File: src/rtl/match_ctrl.sv
// Game-flow sequencer for the volleyball datapath: gates the physics step enable,
// drives the physics reset and sequences serve, point, pause and match-over phases.
module match_ctrl #(
  parameter int WIN_SCORE    = 7,
  parameter int SERVE_FRAMES = 60,
  parameter int POINT_FRAMES = 90
) (
  input  logic       clk,
  input  logic       rst,
  input  logic       frame_tick,
  input  logic       start_btn,
  input  logic       pause_btn,
  input  logic       point_pulse,
  input  logic [3:0] p1_score,
  input  logic [3:0] p2_score,
  output logic       phys_step,
  output logic       phys_rst_n,
  output logic [2:0] state_o,
  output logic [7:0] countdown,
  output logic       serve_side,
  output logic [1:0] winner
);

  typedef enum logic [2:0] {
    IDLE  = 3'd0,
    INIT  = 3'd1,
    SERVE = 3'd2,
    PLAY  = 3'd3,
    POINT = 3'd4,
    PAUSE = 3'd5,
    OVER  = 3'd6
  } state_t;

  localparam logic [3:0] WIN_PTS  = 4'(WIN_SCORE);
  localparam logic [7:0] SERVE_CD = 8'(SERVE_FRAMES);
  localparam logic [7:0] POINT_CD = 8'(POINT_FRAMES);

  state_t     state, state_n;
  logic [7:0] cd_n;
  logic       side_n;
  logic [1:0] win_n;
  logic [3:0] p1_shadow, p2_shadow, p1_shadow_n, p2_shadow_n;
  logic       p1_scored;
  logic [3:0] scorer_pts;

  assign p1_scored  = (p1_score != p1_shadow);
  assign scorer_pts = p1_scored ? p1_score : p2_score;

  always_comb begin
    state_n     = state;
    cd_n        = countdown;
    side_n      = serve_side;
    win_n       = winner;
    p1_shadow_n = p1_shadow;
    p2_shadow_n = p2_shadow;
    // A start request restarts the match from anywhere except mid-INIT; the
    // match state is cleared on the way in so INIT already shows a fresh match.
    if (start_btn && state != INIT) begin
      state_n     = INIT;
      cd_n        = 8'd0;
      side_n      = 1'b0;
      win_n       = 2'b00;
      p1_shadow_n = 4'd0;
      p2_shadow_n = 4'd0;
    end else begin
      case (state)
        IDLE: cd_n = 8'd0;
        INIT: begin
          state_n = SERVE;
          cd_n    = SERVE_CD;
        end
        SERVE, POINT: begin
          if (frame_tick) begin
            if (countdown <= 8'd1) begin
              state_n = (state == SERVE) ? PLAY : SERVE;
              cd_n    = (state == SERVE) ? 8'd0 : SERVE_CD;
            end else begin
              cd_n = countdown - 8'd1;
            end
          end
        end
        PLAY: begin
          if (point_pulse) begin
            side_n      = ~p1_scored;
            p1_shadow_n = p1_score;
            p2_shadow_n = p2_score;
            if (scorer_pts >= WIN_PTS) begin
              state_n = OVER;
              cd_n    = 8'd0;
              win_n   = p1_scored ? 2'b01 : 2'b10;
            end else begin
              state_n = POINT;
              cd_n    = POINT_CD;
            end
          end else if (pause_btn) begin
            state_n = PAUSE;
          end
        end
        PAUSE: begin
          if (pause_btn) state_n = PLAY;
        end
        OVER: ;
        default: begin
          state_n = IDLE;
          cd_n    = 8'd0;
        end
      endcase
    end
  end

  always_ff @(posedge clk) begin
    if (rst) begin
      state      <= IDLE;
      countdown  <= 8'd0;
      serve_side <= 1'b0;
      winner     <= 2'b00;
      p1_shadow  <= 4'd0;
      p2_shadow  <= 4'd0;
      phys_rst_n <= 1'b0;
    end else begin
      state      <= state_n;
      countdown  <= cd_n;
      serve_side <= side_n;
      winner     <= win_n;
      p1_shadow  <= p1_shadow_n;
      p2_shadow  <= p2_shadow_n;
      phys_rst_n <= !(state_n == IDLE || state_n == INIT);
    end
  end

  assign phys_step = frame_tick && (state == PLAY);
  assign state_o   = state;

endmodule
File: config.mk
export PLATFORM = ihp-sg13g2
export DESIGN_NAME = match_ctrl
export DESIGN_NICKNAME = d
export VERILOG_FILES = /design/src/rtl/match_ctrl.sv
export SDC_FILE = /design/constraint.sdc
export NUM_CORES = 1
export LEC_CHECK = 0
export BUFFER_PORTS_ARGS = -buffer_cell sg13g2_buf_1
export CELL_PAD_IN_SITES_DETAIL_PLACEMENT = 1
export CELL_PAD_IN_SITES_GLOBAL_PLACEMENT = 1
export CORE_MARGIN = 25
export CORE_UTILIZATION = 38
export DETAILED_ROUTE_END_ITERATION = 16
export GPL_ROUTABILITY_DRIVEN = 0
export PLACE_DENSITY = 0.82
export SYNTH_ARGS = -nofsm -noshare
export SYNTH_HDL_FRONTEND = slang
export SYNTH_SLANG_ARGS = --single-unit
File: constraint.sdc
create_clock -name clk -period 3.08 [get_ports clk]
set_input_delay 0.154 -clock clk [delete_from_list [all_inputs] [get_ports clk]]
set_output_delay 0.154 -clock clk [all_outputs]
set_load 0.01 [all_outputs]
[Word level (Yosys, flattened, before mapping)]
Index checks and enable logic that the tools add are counted.
Widths: inputs -> output; s select.
Cells by class
  mux-type cells: 17
  shift operators: 0
  $mul: 0
  reductions and logical operators: 13
  div/mod/pow operators: 0
  add/subtract/negate cells: 1
  bitwise gates (word level): 2
  order comparisons: 2
  equal/unequal tests: 11
Operators with widths (number)
  $pmux 8 s4: 1
  $mux 8: 3
  $mux 3: 6
  $pmux 3 s5: 1
  $eq 3x3->1 const B: 3
  $le 8x1->1 const B: 1
  $reduce_or 2->1: 4
  $sub 8x1->8 const B: 1
  $mux 7: 1
  $eq 3x1->1 const B: 2
  $eq 3x2->1 const B: 2
  $logic_not 3->1: 2
  $mux 6: 1
  $reduce_and 3->1: 2
  $ge 4x3->1 const B: 1
  $mux 2: 2
  $mux 4: 1
  $ne 2x2->1 const B: 2
  $ne 4x4->1: 1
  $ne 3x1->1 const B: 1
  $logic_and 1x1->1: 2
  $not 1->1: 2
  $reduce_and 2->1: 1
  $logic_not 1->1: 1
  2 further kinds: 2
Word-level totals
  output and inout port bits: 16
  logic and storage cells: 52
  memory bits (writable): 0
  flip-flop bits (word level): 19
  latch bits: 0
  memory bits (read-only): 0
  memories kept: 0
  bits of input ports: 14

[Depth between registers and ports, before layout]
Gate-level depths: netlist of run 1.
  word-level depth: 10
  mapped depth: 7
  gate-level depth less buffers: 5

[Worst setup path after synthesis of run 1]
No wires, ideal clock.
  kind: register to register
  start: reg p1_shadow[1]
  end: reg countdown[6]
  library setup time: 0.126 ns
  period minus slack after synthesis: 1.144 ns
  data required time: 2.954 ns
  arrival: 1.018 ns
  cell stages (with the launch flop): 6
  setup slack: 1.936 ns
  buffers on the path: 0
  cell sequence: dfrbpq_1 xor2_1 nor4_1 mux2_2 o21ai_1 a21oi_1
On the way
  longest elaborated chain between the ends: 6
RTL lines
  start: declaration: line 42  | logic [3:0] p1_shadow, p2_shadow, p1_shadow_n, p2_shadow_n;
  start signal: assignment: line 125  | p1_shadow <= p1_shadow_n;
  $ne 4x4->1: line 46  | assign p1_scored = (p1_score != p1_shadow);
  $mux 4: line 47  | assign scorer_pts = p1_scored ? p1_score : p2_score;
  $ge 4x3->1: line 87  | if (scorer_pts >= WIN_PTS) begin
  $mux 7: line 87
  $mux 8: line 83  | if (point_pulse) begin
  $pmux 8 s4: line 66  | case (state)
  end signal: assignment: line 122  | countdown <= cd_n;
  end: declaration: line 19  | output logic [7:0] countdown,
No other way between the ends. The select of a mux whose other input is x is not followed.
A chain may end at the register's enable or synchronous reset.

[Final worst setup path of run 1]
  start: reg p1_shadow[3]
  end: reg countdown[3]
Same word-level chain as after synthesis.

==> results.md, run 1 <==
- Mux contribution to synthesized area: 0.0255
- Root Driver: buf_4
- Antenna diodes: 0
- Final Skew: 0.00500 ns
- Ys flop type: dfrbpq_1
- Pin count of the biggest net entering global routing: 9
- Drt pass-1 iters: 4
- Post-synth top area share: 0.422
- Layout cell share with drive strength beyond 1: 0.0381
- Final antenna-violating net count: 0
- Fillers: 427
- Core Area: 5410 um2
- Final number of setup-violating endpoints: 0
- Worst VDD drop: 1.27 mV
- Clock buffer depth: 2
- Final nets: 225
- Syn. warnings: 1
- Die area: roughly 16000 um2
- Hold Crit Class: in -> reg
- RSZ-0062 raised after global routing: false
- Vias per std cell: 5.91
- Worst Max-Slew Pin Slew: 0.527 ns
- Reg power frac: 0.638
- CP startpoint kind: flop
- Area of the multi-input gates: 1180 um2
- CP arrival: 1.46 ns
- NetSw: 0.117 mW
- Synth area leader: dfrbpq_1
- Drt drc: 0
- Post-CTS Hold Buffers: 0
- DR WL/cell: ~24 um
- Total power per unit cell area: 210 nW/um2
- Die X: about 130 um
- Fin Hold WS: roughly 0.10 ns
- Initial antenna violation count: 0
- Area delta synth->final: 19.2%
- Max-cap violations: 0
- Slew Viols, Final: 0
- Top post-synthesis cells by count: a21oi_1 (21), nand2_1 (20), dfrbpq_1 (19)
- Internal power: 0.435 mW
- Synth Register Bits: 19
- Hold Vio Cnt, Final: 0
- FF+latch area: 931 um2
- Initial DRC Count: 68
- Sw Ratio: 0.212
- WP data required: 3.14 ns
- Fin crit share: 0.454
- Rows: 19
- Clk pwr share: 0.217
- Total Routing Usage GR: 0.0473
- First-pass GRT wire length: 8270 um
- Dpl hpwl: about 4200 um
- Post-Syn Instances: 156
- Netlist Area Pre-Place: between 2000 and 2500 um2
- Total negative setup slack: 0 ns
- Worst-path clk slew: 0.04 ns
- Worst r2r path cells: 5
- Xor/xnor share of the synthesized area: 0.0263
- Avg Cell Area, Syn: 14.1 um2
- Final WS setup: 1.68 ns
- GRT overflow: 0
- CTS Buf Count: 5
- Latest clock arrival within the worst-skew pair: 0.19 ns
- Max-fanout violation count: 0
- Main combinational cell family by area after synthesis: simple AND/OR/NAND/NOR gates
- CTS tree: built
- Pleak: approximately 160 nW
- Compound-gate portion of the synthesized area: 0.205
- Pre-CTS WS: between 1.5 and 2 ns
- Core Util, Final: 0.485
- Synth top area cells: dfrbpq_1 (42%), a21oi_1 (8.6%), o21ai_1 (7.0%)
- Postcts setup bufs: 0
- Post-cts sizing count: 0
- Comb power frac: 0.146
- Via count: 1242
- Crit Path Category: reg -> reg
- Largest fanout on the critical path: 5
- Total chip power: 0.552 mW
- Cell count of the worst hold path: 2
- Synth unique cells: 28
- Number of global-route vias before repair: 1286
- Critical path capture point type: flop
- Port Buffers: 29
- Max Fclk: 0.716 GHz
- Die height: 126 um
- Count leader, synth: a21oi_1
- Max-slew headroom: 0.790
- Status: complete, no violations
- Post-layout minimum cycle time: 1.40 ns
- Wirelength, routed: 5120 um
- # H-tree levels: 2
- Starting density of the core: 0.407
- I/O Pins: 30
- Post-synthesis simple-gate area fraction: 0.277
- CTS sink cnt: 19
- # Taps: 0
- Post-synthesis sequential area ratio: 0.422
-- metal layers --
layer	global-route usage	up-vias	wire, um
Metal2	0.129	566	2830
Metal3	0.0676	25	2130
Metal5	0	-	0
Metal1	-	651	-
Metal4	0	0	160
-- power groups by stage --
stage | logic, mW | registers (mW) | clock network (mW)
after floorplan | 0.0531 | 0.357 | 0
after global placement | 0.0771 | 0.356 | 0
after detailed placement | 0.0793 | 0.356 | 0
after CTS | 0.0797 | 0.352 | 0.125
after global routing | 0.0907 | 0.353 | 0.136
final | 0.0805 | 0.352 | 0.120
-- final cells by class --
class | count | share of cell area
clock buffers | 5 | 0.0276
inverters | 9 | 0.0186
tie cells | 19 | 0.0525
repair buffers | 35 | 0.0967
clock inverters | 1 | 0.00207
flip-flops and latches | 19 | 0.354
multi-input cells | 122 | 0.448
-- registers in the layout, summed over array words and instances (netlist names) --
register    cells
serve_side      1
winner          2
countdown       8
p1_shadow       4
phys_rst_n      1
state_o         3
-- per-stage QoR --
step,cells,area [um2]
2_1_floorplan,174,2340
3_3_place_gp,204,2550
3_5_place_dp,204,2550
4_1_cts,210,2630
5_1_grt,210,2630
6_report,210,2630
-- cells in the final DEF (no fill, tap or decap), drive strengths merged, types with 5 or more instances in the layout --
master and instances:
inv 10, a21oi 21, nand2b 5, dfrbpq 19, o21ai 17, tiehi 19
nand2 20, nor2 13, buf 40, nor3 7, nor2b 5
-- final timing paths --
check | start | endpoint | slack, ns
max | p1_shadow[3] | countdown[3] | 1.68
max reg2reg | p1_shadow[3] | countdown[3] | 1.68
min | rst | state_o[0] | 0.10
min reg2reg | p1_shadow[1] | p1_shadow[1] | 0.31
-- logic make-up (layout without fill, tap and decap cells) --
family / Yosys count / in the layout
buf+inv: 14 / 50
other cells: 1 / 19
mux: 3 / 3
simple gates: 69 / 69
xor+xnor: 4 / 4
flops: 19 / 19
compound gates: 46 / 46
-- worst max-delay path, stage by stage, from the launching register on --
cell      delay [ns]
dfrbpq_1        0.19
xor2_1          0.11
nor4_1          0.46
mux2_2          0.30
nor2_1          0.12
a21oi_1         0.09
Note: power is estimated with default switching activity, not from simulation.
==> run 2: changes to the inputs <==
==> constraint.sdc (replaced) <==
create_clock -name clk -period 1.3 [get_ports clk]
set_input_delay 0.065 -clock clk [delete_from_list [all_inputs] [get_ports clk]]
set_output_delay 0.065 -clock clk [all_outputs]
set_load 0.01 [all_outputs]
==> results.md, run 2 (synthesis results as in run 1) <==
- NetSw: 0.294 mW
- Die X: ~130 um
- DR WL/cell: 24.6 um
- Commonest cells after routing, fill and taps aside: buf_1 (48), a21oi_1 (21), nand2_1 (20)
- Initial antenna violation count: 0
- Comb power frac: 0.167
- Clk pwr share: 0.213
- Initial DRC Count: 68
- Pleak: 147 nW
- Worst VDD drop: 4.18 mV
- WP data required: 1.37 ns
- Dpl hpwl: about 4500 um
- Core Area: approximately 5400 um2
- Wirelength, routed: 5550 um
- Total chip power: 1.34 mW
- DRT Metal2 WL: slightly above 3000 um
- Pre-CTS WS: 0.0534 ns
- CP arrival: 1.27 ns
- Fin cells: ~230
- Crit Path Category: reg -> reg
- Post-layout minimum cycle time: 1.20 ns
- Hold Crit Class: in -> reg
- Top reg by flops: countdown
- Core Util, Final: 0.510
- First-pass GRT wire length: 8680 um
- Reg power frac: 0.620
- # H-tree levels: 2
- Metal3 WL: 2300 um
- Slew Viols, Final: 0
- Final WS setup: 0.101 ns
- Die height: 126 um
- GRT overflow: 0
- Critical path capture point type: flop
- CTS tree: built
- Clock buffer depth: 2
- CTS Buf Count: 5
- Number of global-route vias before repair: 1372
- Worst Max-Slew Pin Slew: 0.280 ns
- Commonest non-fill, non-tap cell in the layout: buf_1
- CTS sink cnt: 19
- Internal power: 1.05 mW
- Fin crit share: 0.922
- Area delta synth->final: 25.2%
- Largest fanout on the critical path: 5
- Final number of setup-violating endpoints: 0
- Hold Vio Cnt, Final: 0
- Port Buffers: 29
- Fin Hold WS: around 0.017 ns
- CP startpoint kind: flop
- Die area: about 16000 um2
- Post-CTS Hold Buffers: 0
- Root Driver: buf_4
- Routed wl Metal4: 172 um
- Area of the multi-input gates: between 1000 and 1500 um2
- Final antenna-violating net count: 0
- Via count: roughly 1300
- Post-Place Cells: 215
- Cell count of the worst hold path: 2
- I/O Pins: 30
- Rows: 19
- Pin count of the biggest net entering global routing: 9
- Status: complete, no violations
- Antenna diodes: 0
- Vias per std cell: 5.90
- Max Fclk: 0.834 GHz
- Max-fanout violation count: 0
- Worst r2r path cells: 7
- Starting density of the core: 0.407
- Total Routing Usage GR: 0.0497
- Drt drc: 0
- Largest register FFs: 8
- Max-slew headroom: 0.888
- Latest clock arrival within the worst-skew pair: 0.19 ns
- Drt pass-1 iters: 4
- Placed cell area: 2630 um2
- Final Skew: 0.00238 ns
- Post-route cell area: between 2000 and 3000 um2
- Total power per unit cell area: 486 nW/um2
- FF+latch area: 931 um2
- Max-cap violations: 0
- Total negative setup slack: 0 ns
- Final nets: roughly 240
- # Taps: 0
- Sw Ratio: 0.220
- Layout cell share with drive strength beyond 1: 0.0575
- Worst-path clk slew: ~0.040 ns
- Fillers: 422
-- run 2: area by class of cell --
class                   instances  share of cell area
multi-input cells             122               0.431
flip-flops and latches         19               0.337
clock buffers                   5              0.0263
tie cells                      19              0.0500
repair buffers                 51               0.136
clock inverters                 1             0.00197
inverters                       9              0.0178
-- run 2: routing by layer --
metal / track usage / share of wire / vias to the layer above
Metal1: - / - / 681
Metal2: 0.132 / 0.55 / 618
Metal3: 0.0723 / 0.41 / 34
Metal4: 0.00117 / 0.031 / 0
Metal5: 0 / 0 / -
-- run 2: timing repair --
action,in CTS,in global routing
resized for setup,0,4
setup buffers,0,5
hold endpoints to repair,0,0
endpoints found under the setup margin,0,7
-- run 2: critical path, stage by stage (launching register included) --
cell	delay, ns
dfrbpq_1	0.22
nor4_2	0.21
buf_1	0.14
buf_1	0.11
nand2_1	0.06
nor4_1	0.14
o21ai_1	0.11
a21oi_1	0.08
-- run 2: worst paths after layout --
kind	slack, ns	to	startpoint
worst min-delay path	0.02	state_o[0]	rst
worst max register to register	0.10	countdown[6]	countdown[4]
worst max-delay path	0.10	countdown[6]	countdown[4]
worst min register to register	0.31	serve_side	serve_side
-- run 2: power groups by stage --
| stage | clock network [mW] | registers [mW] | logic, mW |
|---|---|---|---|
| final | 0.285 | 0.832 | 0.224 |
| after global routing | 0.331 | 0.832 | 0.251 |
| after CTS | 0.299 | 0.831 | 0.214 |
| after detailed placement | 0 | 0.841 | 0.212 |
| after global placement | 0 | 0.840 | 0.201 |
| after floorplan | 0 | 0.845 | 0.126 |
==> run 3: changes to the inputs <==
==> constraint.sdc (replaced) <==
create_clock -name clk -period 1.2 [get_ports clk]
set_input_delay 0.06 -clock clk [delete_from_list [all_inputs] [get_ports clk]]
set_output_delay 0.06 -clock clk [all_outputs]
set_load 0.01 [all_outputs]
==> results.md, run 3 (synthesis results as in run 1) <==
- Status: complete, no violations
- Crit Path Category: reg -> reg
- Starting density of the core: 0.407
- Total chip power: 1.48 mW
- Antenna diodes: 0
- First-pass GRT wire length: 9150 um
- Initial antenna violation count: 0
- Cell count of the worst hold path: 2
- Number of global-route vias before repair: about 1400
- Slew Viols, Final: 0
- I/O Pins: 30
- Post-layout minimum cycle time: 1.14 ns
- Drt pass-1 iters: 4
- Hold Crit Class: in -> reg
- CTS tree: built
- Worst-path clk slew: 0.04 ns
- WP data required: 1.27 ns
- Internal power: 1.15 mW
- Layout cell share with drive strength beyond 1: 0.0909
- Sw Ratio: 0.225
- # Taps: 0
- Rows: 19
- CTS Buf Count: 5
- GRT overflow: 0
- Reg power frac: 0.609
- Vias per std cell: 5.82
- Top reg by flops: countdown
- Wirelength, routed: 5790 um
- Die height: 126 um
- Worst Max-Slew Pin Slew: 0.245 ns
- Fin cells: 231
- Core Area: approximately 5400 um2
- Latest clock arrival within the worst-skew pair: 0.19 ns
- Root Driver: buf_4
- Commonest cells after routing, fill and taps aside: buf_1 (49), a21oi_1 (21), nand2_1 (20)
- NetSw: 0.332 mW
- Max-cap violations: 0
- Die X: 126 um
- Fin Hold WS: 0.00878 ns
- # H-tree levels: 2
- Clock buffer depth: 2
- CP arrival: 1.21 ns
- Post-Place Cells: 221
- Pleak: 143 nW
- Via count: 1344
- Commonest non-fill, non-tap cell in the layout: buf_1
- Dpl hpwl: 4670 um
- Clk pwr share: 0.213
- Total power per unit cell area: 523 nW/um2
- Largest fanout on the critical path: 4
- Critical path capture point type: flop
- Max Fclk: 0.876 GHz
- Area delta synth->final: 28.3%
- Port Buffers: 29
- Initial DRC Count: 100
- Fin crit share: 0.951
- FF-to-FF Start: countdown[4]
- Worst VDD drop: 5.31 mV
- Max-fanout violation count: 0
- Final antenna-violating net count: 0
- Total Routing Usage GR: 0.0518
- Drt drc: 0
- DR WL/cell: 25.1 um
- Worst r2r path cells: 6
- Die area: 15900 um2
- Final Skew: roughly 0.0040 ns
- Final nets: 246
- CP startpoint kind: flop
- Largest register FFs: 8
- Pin count of the biggest net entering global routing: 9
- Min-Delay Startpoint: rst
- Hold Vio Cnt, Final: 0
- Max-slew headroom: 0.902
- CTS sink cnt: 19
- Final number of setup-violating endpoints: 0
- Comb power frac: 0.178
- Setup crit start: countdown[4]
run 3: final cells by class:
| class | instances | area, um2 |
|---|---|---|
| fillers | 425 | 2580 |
| multi-input cells | 122 | 1210 |
| flip-flops and latches | 19 | 933 |
| repair buffers | 56 | 425 |
| tie cells | 19 | 138 |
| clock buffers | 5 | 72.6 |
| inverters | 9 | 49.0 |
| clock inverters | 1 | 5.44 |
run 3: layer usage:
| metal | up-vias | wire length, um | GRT usage |
|---|---|---|---|
| Metal2 | 620 | 3240 | 0.144 |
| Metal1 | 695 | - | - |
| Metal5 | - | 0 | 0 |
| Metal4 | 0 | 196 | 0 |
| Metal3 | 29 | 2350 | 0.0719 |
run 3: path summary, 6_finish.rpt:
kind / end / slack, ns
setup / recovery: countdown[1] / 0.06
hold / removal: state_o[0] / 0.009
setup reg to reg: countdown[1] / 0.06
hold reg to reg: p1_shadow[3] / 0.31
run 3: critical path, cell delays in order, from the launching register on:
cell	delay, ns
dfrbpq_1	0.19
nor4_2	0.25
buf_2	0.16
a221oi_1	0.12
and2_1	0.12
o21ai_1	0.10
a21oi_1	0.08
run 3: repair_timing:
item                       4_1_cts  5_1_grt
setup buffers                    0        4
gates resized for setup          1        9
setup endpoints to repair        1       16
pin swaps                        0        3
hold buffers                     0        0
run 3: power groups by stage:
stage / Clock (mW) / Combinational [mW] / Sequential (mW)
finish: 0.315 / 0.264 / 0.901
CTS: 0.320 / 0.243 / 0.901
detailed placement: 0 / 0.240 / 0.911
global route: 0.353 / 0.295 / 0.903
global placement: 0 / 0.229 / 0.910
floorplan: 0 / 0.136 / 0.915
run 3: metrics by stage:
stage               TNS (ns)  area [um2]  setup slack [ns]  utilization
floorplan                  0        2340            0.0564            -
global placement           0        2680            0.0805        0.496
detailed placement         0        2680            0.0192        0.496
CTS                        0        2760            0.0177        0.511
global route         -0.0739        2830           -0.0305        0.523
finish                     0        2830            0.0587        0.523
